$ cat src/rtl/inst_fetch_unit_pkg.sv
// Shared fetch-stage definitions.
// - INST_NOP: canonical bubble (addi x0, x0, 0) that is presented when no instruction is valid.
// - fetch_state_e: fetch controller states.
// - fetch_fault_e: fetch fault-type encoding, shared with the trap unit.
package inst_fetch_unit_pkg;

  localparam logic [31:0] INST_NOP = 32'h0000_0013;

  typedef enum logic [2:0] {
    StFetch,
    StWait,
    StHold,
    StDrop,
    StFault,
    StHalt
  } fetch_state_e;

  typedef enum logic {
    FaultBusErr     = 1'b0,
    FaultMisaligned = 1'b1
  } fetch_fault_e;

endpackage

$ cat src/rtl/inst_fetch_unit.sv
// Instruction fetch stage. Owns the fetch PC, issues word reads on the instruction bus
// (req/gnt/rvalid, one outstanding) and presents one instruction per cycle to IF/ID.
// Ports:
//   clk, rst_sync                  - core clock, synchronous active-high reset
//   stall_n                        - 0: decode stalled, the presented slot is not consumed
//   redirect_en, redirect_addr     - control-flow redirect (highest priority)
//   ibus_req/addr/gnt              - bus request channel
//   ibus_rvalid/rdata/err          - bus response channel (err qualified by rvalid)
//   instruction_addr_if/_if        - presented slot address and word (INST_NOP when empty)
//   exception_if_raise             - fetch fault, asserted only in the consuming cycle
//   exc_misaligned_if              - fault type: 1 misaligned, 0 bus error
module inst_fetch_unit
  import inst_fetch_unit_pkg::*;
#(
  parameter logic [31:0] RESET_PC     = 32'h0000_0000,
  parameter bit          BACK_TO_BACK = 1'b1
) (
  input  logic        clk,
  input  logic        rst_sync,
  input  logic        stall_n,
  input  logic        redirect_en,
  input  logic [31:0] redirect_addr,
  output logic        ibus_req,
  output logic [31:0] ibus_addr,
  input  logic        ibus_gnt,
  input  logic        ibus_rvalid,
  input  logic [31:0] ibus_rdata,
  input  logic        ibus_err,
  output logic [31:0] instruction_addr_if,
  output logic [31:0] instruction_if,
  output logic        exception_if_raise,
  output logic        exc_misaligned_if
);

  fetch_state_e state_q, state_d;
  fetch_fault_e fault_q, fault_d;
  logic [31:0]  pc_q, pc_d;
  logic [31:0]  hold_inst_q, hold_inst_d;
  logic [31:0]  pc_next;
  logic         req;

  // Wraps modulo 2^32 by construction.
  assign pc_next = pc_q + 32'd4;

  always_comb begin
    state_d             = state_q;
    fault_d             = fault_q;
    pc_d                = pc_q;
    hold_inst_d         = hold_inst_q;
    req                 = 1'b0;
    ibus_addr           = pc_q;
    instruction_if      = INST_NOP;
    instruction_addr_if = pc_q;
    exception_if_raise  = 1'b0;

    unique case (state_q)
      StFetch: begin
        if (pc_q[1:0] != 2'b00) begin
          state_d = StFault;
          fault_d = FaultMisaligned;
        end else begin
          req = 1'b1;
          if (ibus_gnt) state_d = StWait;
        end
      end
      StWait: begin
        if (ibus_rvalid) begin
          if (ibus_err) begin
            state_d = StFault;
            fault_d = FaultBusErr;
          end else begin
            instruction_if = ibus_rdata;
            if (stall_n) begin
              pc_d = pc_next;
              // Overlap the next request with consumption; a redirect would orphan it.
              if (BACK_TO_BACK && !redirect_en) begin
                req       = 1'b1;
                ibus_addr = pc_next;
                state_d   = ibus_gnt ? StWait : StFetch;
              end else begin
                state_d = StFetch;
              end
            end else begin
              hold_inst_d = ibus_rdata;
              state_d     = StHold;
            end
          end
        end
      end
      StHold: begin
        instruction_if = hold_inst_q;
        if (stall_n) begin
          pc_d    = pc_next;
          state_d = StFetch;
        end
      end
      StFault: begin
        exception_if_raise = stall_n;
        if (stall_n) state_d = StHalt;
      end
      StHalt: begin
        state_d = StHalt;
      end
      StDrop: begin
        if (ibus_rvalid) state_d = StFetch;
      end
      default: begin
        state_d = StFetch;
      end
    endcase

    // Redirect beats everything; an in-flight response must be drained in StDrop.
    if (redirect_en) begin
      pc_d               = redirect_addr;
      instruction_if     = INST_NOP;
      exception_if_raise = 1'b0;
      if (state_q == StWait) begin
        state_d = ibus_rvalid ? StFetch : StDrop;
      end else if (state_q == StFetch) begin
        state_d = (req && ibus_gnt) ? StDrop : StFetch;
      end else if (state_q != StDrop) begin
        state_d = StFetch;
      end
    end

    if (rst_sync) begin
      req                 = 1'b0;
      instruction_if      = INST_NOP;
      instruction_addr_if = RESET_PC;
      exception_if_raise  = 1'b0;
    end
  end

  assign ibus_req          = req;
  assign exc_misaligned_if = (fault_q == FaultMisaligned);

  always_ff @(posedge clk) begin
    if (rst_sync) begin
      state_q     <= StFetch;
      fault_q     <= FaultBusErr;
      pc_q        <= RESET_PC;
      hold_inst_q <= INST_NOP;
    end else begin
      state_q     <= state_d;
      fault_q     <= fault_d;
      pc_q        <= pc_d;
      hold_inst_q <= hold_inst_d;
    end
  end

endmodule

$ cat config.mk
export PLATFORM = ihp-sg13g2
export DESIGN_NAME = inst_fetch_unit
export DESIGN_NICKNAME = d
export VERILOG_FILES = /design/src/rtl/inst_fetch_unit_pkg.sv /design/src/rtl/inst_fetch_unit.sv
export SDC_FILE = /design/constraint.sdc
export NUM_CORES = 1
export LEC_CHECK = 0
export BUFFER_PORTS_ARGS = -buffer_cell sg13g2_buf_2
export CAP_MARGIN = 20
export CORE_MARGIN = 20
export CORE_UTILIZATION = 26
export DETAILED_ROUTE_END_ITERATION = 8
export GPL_TIMING_DRIVEN = 0
export HOLD_SLACK_MARGIN = 0.06
export PLACE_DENSITY = 0.52
export SLEW_MARGIN = 10
export SYNTH_ARGS = -nofsm -noshare
export SYNTH_HDL_FRONTEND = slang
export SYNTH_SLANG_ARGS = --single-unit
$ cat constraint.sdc
create_clock -name clk -period 3.7 [get_ports clk]
set_input_delay 0.74 -clock clk [delete_from_list [all_inputs] [get_ports clk]]
set_output_delay 0.74 -clock clk [all_outputs]
set_load 0.05 [all_outputs]
==> impl_metrics.toml, run 1 <==
[timing]
fin_crit_sh_pct = 79.76
holdWs_ps = 297.1
maxSlewViolCount = 0
maxSlewHeadroom_pct = 83.15
worst_pin_slew_ps = 422.6
drv_fanout = 1
setup_viol = 0
rsz0062_at_grt = "false"
finalHoldViolations = 0
fmax_mhz = 338.8
fin_crit_ps = 2951
fin_setup_tns_ps = 0
clock_skew_ps = 5.028

[min_path]
hold_path.class = "flop to flop"
min_from = "hold_inst_q[16]"

[final_layout]
fillers = 2313
num_antenna_cells = 0
multi_input_area_mm2 = 0.004725
fin_cells = 940
layout.nets = 1001
layout_commonest_cell = "buf_2"
final-seq-area_mm2 = 0.003331
layout_common_cells = "176 x buf_2, 99 x nand2_1, 80 x buf_1"
area.growth.synth_to_final_pct = 35.05
layout-drive-gt1-share_pct = 25.21

[yosys]
synthCells = 632
syn_area_mm2 = 0.008970
synth-main-ff-cell = "dfrbpq_1"
syn_area_per_cell_um2 = 14.19
synth-seq-cells = 68
synthSimpleGateAreaFrac_pct = 31.64
synth-xor-area-share_pct = 7.282
yosysWarnings = 1
synth-compound-area-share_pct = 13.34
ys_seq_area_share_pct = 37.14
synth_cell_type_count = 38
synth_mux_area_share_pct = 0.4046
synth_comb_area_leader = "simple AND/OR/NAND/NOR gates"

[placement]
dp_hpwl_mm = 23.02
port_buffers = 168
dp_cells = 911
place.gp.congestion = 0.5654

[critical_path]
critPathTopFamily = "buffers and inverters"
reg2regPathDepth = 11
critPathMaxFanout = 8
cp.depth = 9
crit_start = "ibus_rvalid"
r2r-end = "hold_inst_q[19]"
crit_path_end_kind = "output pin"
r2r-start = "state_q[2]"
critPathSlowestCell = "nor4_1"
path_cells = "buf_2 -> nor2b_2 -> nand4_1 -> buf_1 -> buf_2 -> buf_1 -> nor4_1 -> xor2_1 -> buf_2"
reg2reg_slack_ps = 2030
path_class = "input port to output pin"
cpMostUsedCell = "buf_2"
startpoint_type = "input port"
endpoint = "ibus_addr[27]"
crit_arrival_ps = 2210
slowest_delay_ps = 240
cp_num_buf_inv = 5
required_ps = 2960

[power]
power.density_mw_per_mm2 = 192.5
power_switching_uw = 521.3
intPower_mw = 1.810
ir_drop_v = 0.002439
seqPwrFrac_pct = 44.7
p_sw_share_pct = 22.35
leakagePower_nw = 1386
pwr-share-comb_pct = 14.9
power_frac_clock_pct = 40.5

[grt]
grt_usage_pct = 7.279
antenna_found_initial = 0
grt_pass1_vias = 5519
grt_pass1_wl_mm = 40.92
grt_overflow = 0
grt_start_max_net_pins = 17

[die]
dieArea_mm2 = 0.05096
ios = 170
nWellTaps = 0
die_x_um = 225.7
start_util_pct = 26.68
core_mm2 = 0.03362
rows = 48
die_y_um = 225.7

[route]
avgViaCountPerCell = 5.502
post_drt_wl_per_cell_um = 29.56
firstDrtPassIters = 4
drc = 0
first_iter_violations = 213
num_vias = 5172
routed_wl_mm = 27.79
ant_nets = 0

[run_status]
violations = "max-fanout violations"
outcome = "finished with violations"

[cts]
clk_pin_slew_ps = 30
clock_latency_ps = 300
postCtsSetupBuffers = 0
cts_tree = "done"
cts_max_level = 4
ctsHoldBuffers = 0
cts_sinks = 68
numCtsBuffers = 17
clockBufferDepth = 2
cts_root_buf = "buf_8"
cts_resized = 0

[job]
maxCapViolations = 0
power groups by stage:
stage	combinational, mW	sequential [mW]	clock, mW
5_1_grt	0.376	1.04	0.993
6_report	0.347	1.04	0.944
3_3_place_gp	0.335	1.05	0
3_5_place_dp	0.349	1.05	0
4_1_cts	0.350	1.04	0.960
2_1_floorplan	0.222	1.05	0
metrics by stage:
stage / area [µm²] / worst slack [ps] / utilization [%] / power [mW]
global route: 12110 / 567.9 / 36.04 / 2.413
CTS: 12110 / 722.9 / 36.04 / 2.352
detailed placement: 11300 / 725.4 / 33.61 / 1.399
global placement: 10980 / 895.5 / 32.66 / 1.385
finish: 12110 / 748.8 / 36.04 / 2.333
floorplan: 9457 / 1174 / - / 1.272
sequential cells by signal, indices dropped and copies added, names as in the netlist:
register	flops
exc_misaligned_if	1
hold_inst_q	32
state_q	3
pc_q	32
synthesized netlist by cell type, types with 10 or more instances:
cell type	instances	area, µm²
xor2_1	18	261.3
nor3_1	15	136.1
nand2_1	99	718.5
a22oi_1	30	325.5
buf_8	17	401.0
xnor2_1	27	391.9
o21ai_1	25	226.8
nor4_1	14	152.4
nor2b_1	31	281.2
and4_1	10	145.2
nand3_1	22	199.6
inv_1	11	59.88
nor2_1	59	428.2
dfrbpq_1	68	3331
a21oi_1	62	562.5
buf_1	36	261.3
nand4_1	16	174.2
worst register-to-register path: cells and delay by family, from the launching register on:
kind / cells / stage delay, ps
AO/OA/AOI/OAI: 1 / 70
buffers and inverters: 6 / 730
flip-flops: 1 / 170
AND/OR/NAND/NOR: 4 / 580
per-layer routing:
layer / vias up / routed length (µm) / GRT usage (%)
Metal5: - / 0 / 0
Metal3: 79 / 12960 / 12.21
Metal4: 0 / 470 / 0
Metal2: 2338 / 14360 / 17.45
Metal1: 2755 / - / -
kinds of logic after synthesis:
| family | Yosys count |
|---|---|
| AND/OR/NAND/NOR | 313 |
| AO/OA/AOI/OAI | 123 |
| buffers and inverters | 80 |
| flip-flops | 68 |
| XOR/XNOR | 45 |
| multiplexers | 2 |
| other | 1 |
worst min-delay path by stage:
stage,endpoint,cells after the start,slack [ps]
floorplan,hold_inst_q[10],2,280
global placement,hold_inst_q[14],2,290
detailed placement,hold_inst_q[9],2,290
CTS,hold_inst_q[9],2,300
global route,hold_inst_q[16],2,320
finish,hold_inst_q[16],2,300
cell type report:
cell class                      instances  share of cell area [%]
Multi-Input combinational cell        483                   39.00
Sequential cell                        68                   27.50
Timing Repair Buffer                  212                   15.22
Buffer                                 68                   6.904
Clock buffer                           17                   6.185
Tie cell                               68                   4.074
Inverter                               12                  0.5841
Clock inverter                         12                  0.5392
Note: power is estimated with default switching activity, not from simulation.
==> inputs of run 2 (changes only) <==
Clock period 3.7 ns to 2.8 ns, I/O delays scaled along.
==> run 2 against run 1 <==
Against the previous run: the run still ends with max-fanout violations unresolved; cell count rose by 0.32%; clock power grew 32%; via count is 0.60% lower; global-route usage did not move; largest power group unchanged; highest routed layer unchanged.
==> impl_metrics.toml, run 2 (synthesis results as in run 1) <==
[run_status]
outcome = "finished with violations"
violations = "max-fanout violations"

[die]
ios = 170
die_y_um = 225.7
start_util_pct = 26.68
dieArea_mm2 = 0.05096
rows = 48
core_mm2 = 0.03362
die_x_um = 225.7
nWellTaps = 0

[placement]
port_buffers = 168
post_dp_cell_area_mm2 = 0.01130
dp_hpwl_mm = 23.02
place_ws_ps = 185.4
place.gp.congestion = 0.5654
dp_cells = 911

[power]
leakagePower_nw = 1383
power_mw = 3.080
ir_drop_v = 0.008593
power.density_mw_per_mm2 = 253.5

[cts]
numCtsBuffers = 17
clockBufferDepth = 2
clk_pin_slew_ps = 30
cts_root_buf = "buf_8"
cts_sinks = 68
cts_tree = "done"
clock_latency_ps = 300
cts_max_level = 4

[timing]
worst_pin_slew_ps = 424.9
holdWs_ps = 297.3
rsz0062_at_grt = "false"
setup_viol = 0
clock_skew_ps = 5.010
maxSlewViolCount = 0
fin_crit_ps = 2560
drv_fanout = 1
fin_ws_ps = 239.8
maxSlewHeadroom_pct = 83.05
fin_setup_tns_ps = 0
fin_crit_sh_pct = 91.44
finalHoldViolations = 0
fmax_mhz = 390.6

[final_layout]
final_util_pct = 36.15
layout-drive-gt1-share_pct = 25.45
fin_cells = 943
area.growth.synth_to_final_pct = 35.46
fillers = 2313
largest_registers = "hold_inst_q: 32 flops, pc_q: 32 flops, state_q: 3 flops"
layout_common_cells = "178 x buf_2, 99 x nand2_1, 81 x buf_1"
stdcell_area_mm2 = 0.01215
layout_commonest_cell = "buf_2"
layout.nets = 1004
num_antenna_cells = 0

[route]
ant_nets = 0
routed_wl_mm = 27.75
drc = 0
post_drt_wl_per_cell_um = 29.42
num_vias = 5141
first_iter_violations = 229
avgViaCountPerCell = 5.452
firstDrtPassIters = 4

[min_path]
hold_path.class = "flop to flop"

[grt]
grt_overflow = 0
grt_usage_pct = 7.279
antenna_found_initial = 0
grt_start_max_net_pins = 17
grt_pass1_vias = 5519
grt_pass1_wl_mm = 40.92

[critical_path]
required_ps = 2240
startpoint_type = "flop"
critPathMaxFanout = 8
crit_path_end_kind = "output pin"
path_class = "flop to output pin"
crit_arrival_ps = 2000

[job]
maxCapViolations = 0
## run 2: cell count changes in the layout (fill, tap and decap cells not counted)
cell    delta
nor4_2     +1
buf_1      +1
buf_2      +2
nor4_1     -1
## run 2: path summary, 6_finish.rpt
| check | cells past startpoint | to | from | slack, ps |
|---|---|---|---|---|
| setup / recovery | 12 | instruction_if[24] | state_q[2] | 240 |
| hold / removal | 2 | hold_inst_q[16] | hold_inst_q[16] | 300 |
| setup reg to reg | 12 | hold_inst_q[19] | state_q[2] | 1070 |
| hold reg to reg | 2 | hold_inst_q[16] | hold_inst_q[16] | 300 |
## run 2: final cells by class
| cell class | instances | area [µm²] | area share, % |
|---|---|---|---|
| Inverter | 12 | 70.76 | 0.5824 |
| Clock buffer | 17 | 749.3 | 6.167 |
| Buffer | 68 | 836.4 | 6.884 |
| Sequential cell | 68 | 3331 | 27.42 |
| Multi-Input combinational cell | 483 | 4736 | 38.97 |
| Tie cell | 68 | 493.5 | 4.062 |
| Clock inverter | 12 | 65.32 | 0.5376 |
| Timing Repair Buffer | 215 | 1869 | 15.38 |
## run 2: per-layer routing
metal   share of wire (%)  track usage [%]  vias to the layer above  wire [µm]
Metal5                  0                0                        -          0
Metal4                2.5                0                        0        682
Metal3                 47            12.21                       77      12930
Metal2                 51            17.45                     2300      14130
Metal1                  -                -                     2764          -
## run 2: report_power, final
| part | internal (mW) | total [mW] | switching [mW] |
|---|---|---|---|
| Clock | 0.868 | 1.25 | 0.377 |
| Combinational | 0.167 | 0.458 | 0.291 |
| Sequential | 1.36 | 1.38 | 0.0195 |
| Total | 2.39 | 3.08 | 0.687 |
## run 2: what timing repair did
item                       4_1_cts  5_1_grt
setup buffers                    0        3
hold buffers                     0        0
gates resized for setup          0        3
setup endpoints to repair        0        9
## run 2: critical path: stages (launching register included)
cell	delay [ps]
dfrbpq_1	170
buf_4	70
buf_1	130
or2_1	130
buf_1	100
nor4_2	210
buf_2	150
buf_2	140
buf_4	130
buf_2	130
a22oi_1	90
nor2_1	90
buf_2	160
==> inputs of run 3 (changes only) <==
--- a/config.mk
+++ b/config.mk
@@ -10,7 +10,6 @@
 export CORE_MARGIN = 20
-export CORE_UTILIZATION = 26
+export CORE_UTILIZATION = 54
 export DETAILED_ROUTE_END_ITERATION = 8
 export GPL_TIMING_DRIVEN = 0
-export HOLD_SLACK_MARGIN = 0.06
-export PLACE_DENSITY = 0.52
+export PLACE_DENSITY = 0.9
 export SLEW_MARGIN = 10
==> constraint.sdc (replaced) <==
create_clock -name clk -period 2.8 [get_ports clk]
set_input_delay 0.28 -clock clk [delete_from_list [all_inputs] [get_ports clk]]
set_output_delay 0.28 -clock clk [all_outputs]
set_load 0.05 [all_outputs]
==> run 3 against run 2 <==
Against the previous run: the run still ends with max-fanout violations unresolved; sequential power about the same; die area down 44%; first-iteration DRC count up 71%; final area is 3.2% lower; flip-flop and latch count unchanged; setup slack better by 150 ps; global-route usage grew 4.3 points; count of clock-buffer cells in the layout is the same; utilization grew 37 points; routed wire length fell by 12%; power down 17%; via count grew 4.7%; critical endpoint is now instruction_if[29]; largest cell class unchanged; largest power group unchanged.
==> impl_metrics.toml, run 3 (synthesis results as in run 1) <==
[critical_path]
crit_arrival_ps = 2130
critPathTopFamily = "buffers and inverters"
startpoint_type = "flop"
path_class = "flop to output pin"
cp.depth = 12
reg2regPathDepth = 7
crit_path_end_kind = "output pin"
path_cells = "buf_4 -> buf_1 -> or2_1 -> buf_1 -> nor4_2 -> buf_2 -> buf_1 -> buf_4 -> buf_1 -> a22oi_1 -> nor2_1 -> buf_2"
critPathSlowestCell = "nor4_2"
critPathMaxFanout = 8
cp_num_buf_inv = 8
slowest_delay_ps = 180
r2r-start = "pc_q[6]"
required_ps = 2520
crit_start = "state_q[2]"
cpMostUsedCell = "buf_1"

[route]
num_vias = 5381
post_drt_wl_per_cell_um = 26.06
first_iter_violations = 391
routed_wl_mm = 24.50
ant_nets = 0
avgViaCountPerCell = 5.724
drc = 0
firstDrtPassIters = 5

[timing]
setup_viol = 0
fin_setup_tns_ps = 0
worst_pin_slew_ps = 422.8
maxSlewViolCount = 0
finalHoldViolations = 0
fmax_mhz = 414.1
fin_crit_ps = 2415
fin_crit_sh_pct = 86.25
maxSlewHeadroom_pct = 83.14
fin_ws_ps = 385.1
clock_skew_ps = 10.29
rsz0062_at_grt = "false"
drv_fanout = 1
holdWs_ps = 115.5

[cts]
cts_root_buf = "buf_4"
ctsHoldBuffers = 0
numCtsBuffers = 17
clk_pin_slew_ps = 30
cts_sinks = 68
cts_tree = "done"
postCtsSetupBuffers = 0
clockBufferDepth = 2
clock_latency_ps = 340
cts_max_level = 4
cts_resized = 0

[placement]
place_ws_ps = 722.9
dp_hpwl_mm = 20.05
place.gp.congestion = 0.5953
port_buffers = 168

[grt]
grt_pass1_wl_mm = 37.22
grt_usage_pct = 11.60
grt.metal2_usage_pct = 28.42
grt_use_metal3_pct = 18.51
grt_overflow = 0
grt_start_max_net_pins = 17
use_metal4_pct = 0.7068
antenna_found_initial = 0
grt_busiest_layer = "Metal2"
grt_pass1_vias = 5444

[die]
rows = 33
die_y_um = 168.9
core_mm2 = 0.01605
dieArea_mm2 = 0.02852
nWellTaps = 0
start_util_pct = 55.90
die_x_um = 168.9
ios = 170

[power]
power_mw = 2.566
leakagePower_nw = 333.8
ir_drop_v = 0.005066
power.density_mw_per_mm2 = 218.2

[min_path]
hold_path.class = "input port to flop"
min_from = "redirect_addr[27]"
holdPathStages = 3

[final_layout]
layout_commonest_cell = "buf_2"
num_antenna_cells = 0
layout.nets = 1001
layout-drive-gt1-share_pct = 25.21
area.growth.synth_to_final_pct = 31.07
fillers = 813
layout_common_cells = "176 x buf_2, 99 x nand2_1, 80 x buf_1"
largest_registers = "hold_inst_q: 32 flops, pc_q: 32 flops, state_q: 3 flops"

[run_status]
violations = "max-fanout violations"
outcome = "finished with violations"

[job]
maxCapViolations = 0
## run 3: cell types whose count changed in the layout (fill, tap and decap cells not counted)
cell,delta
buf_8,+15
buf_1,-1
nor4_1,+1
buf_4,+1
nor4_2,-1
buf_16,-16
buf_2,-2
## run 3: tightest hold or removal path: stages
cell and delay [ps]:
buf_2 70, nand2_1 30, o21ai_1 40
## run 3: worst paths after layout
check,end,slack (ps)
max,instruction_if[29],390
min,pc_q[27],120
max reg2reg,pc_q[17],1100
min reg2reg,hold_inst_q[13],300
## run 3: layer usage
layer / wire length (µm) / vias up
Metal1: - / 2751
Metal5: 24 / -
Metal4: 1418 / 6
Metal2: 12110 / 2421
Metal3: 10940 / 203
## run 3: metrics by stage
stage	util, %	std cells	cell area, µm²
after floorplan	-	699	9457
after global placement	68.43	867	10980
after detailed placement	70.42	911	11300
after CTS	73.27	940	11760
after global routing	73.27	940	11760
final	73.27	940	11760
## run 3: power by group
| group | internal, mW | switching (mW) |
|---|---|---|
| combinational | 0.166 | 0.285 |
| sequential | 1.36 | 0.0202 |
| clock | 0.443 | 0.296 |
## run 3: layout make-up
class,instances,area (µm²),share of cell area (%)
clock inverter,12,65.32,0.5556
timing repair buffer,212,1843,15.68
sequential,68,3331,28.33
multi-input combinational,483,4725,40.19
buffer,68,836.4,7.114
tie,68,493.5,4.198
clock buffer,17,391.9,3.333
inverter,12,70.76,0.6019
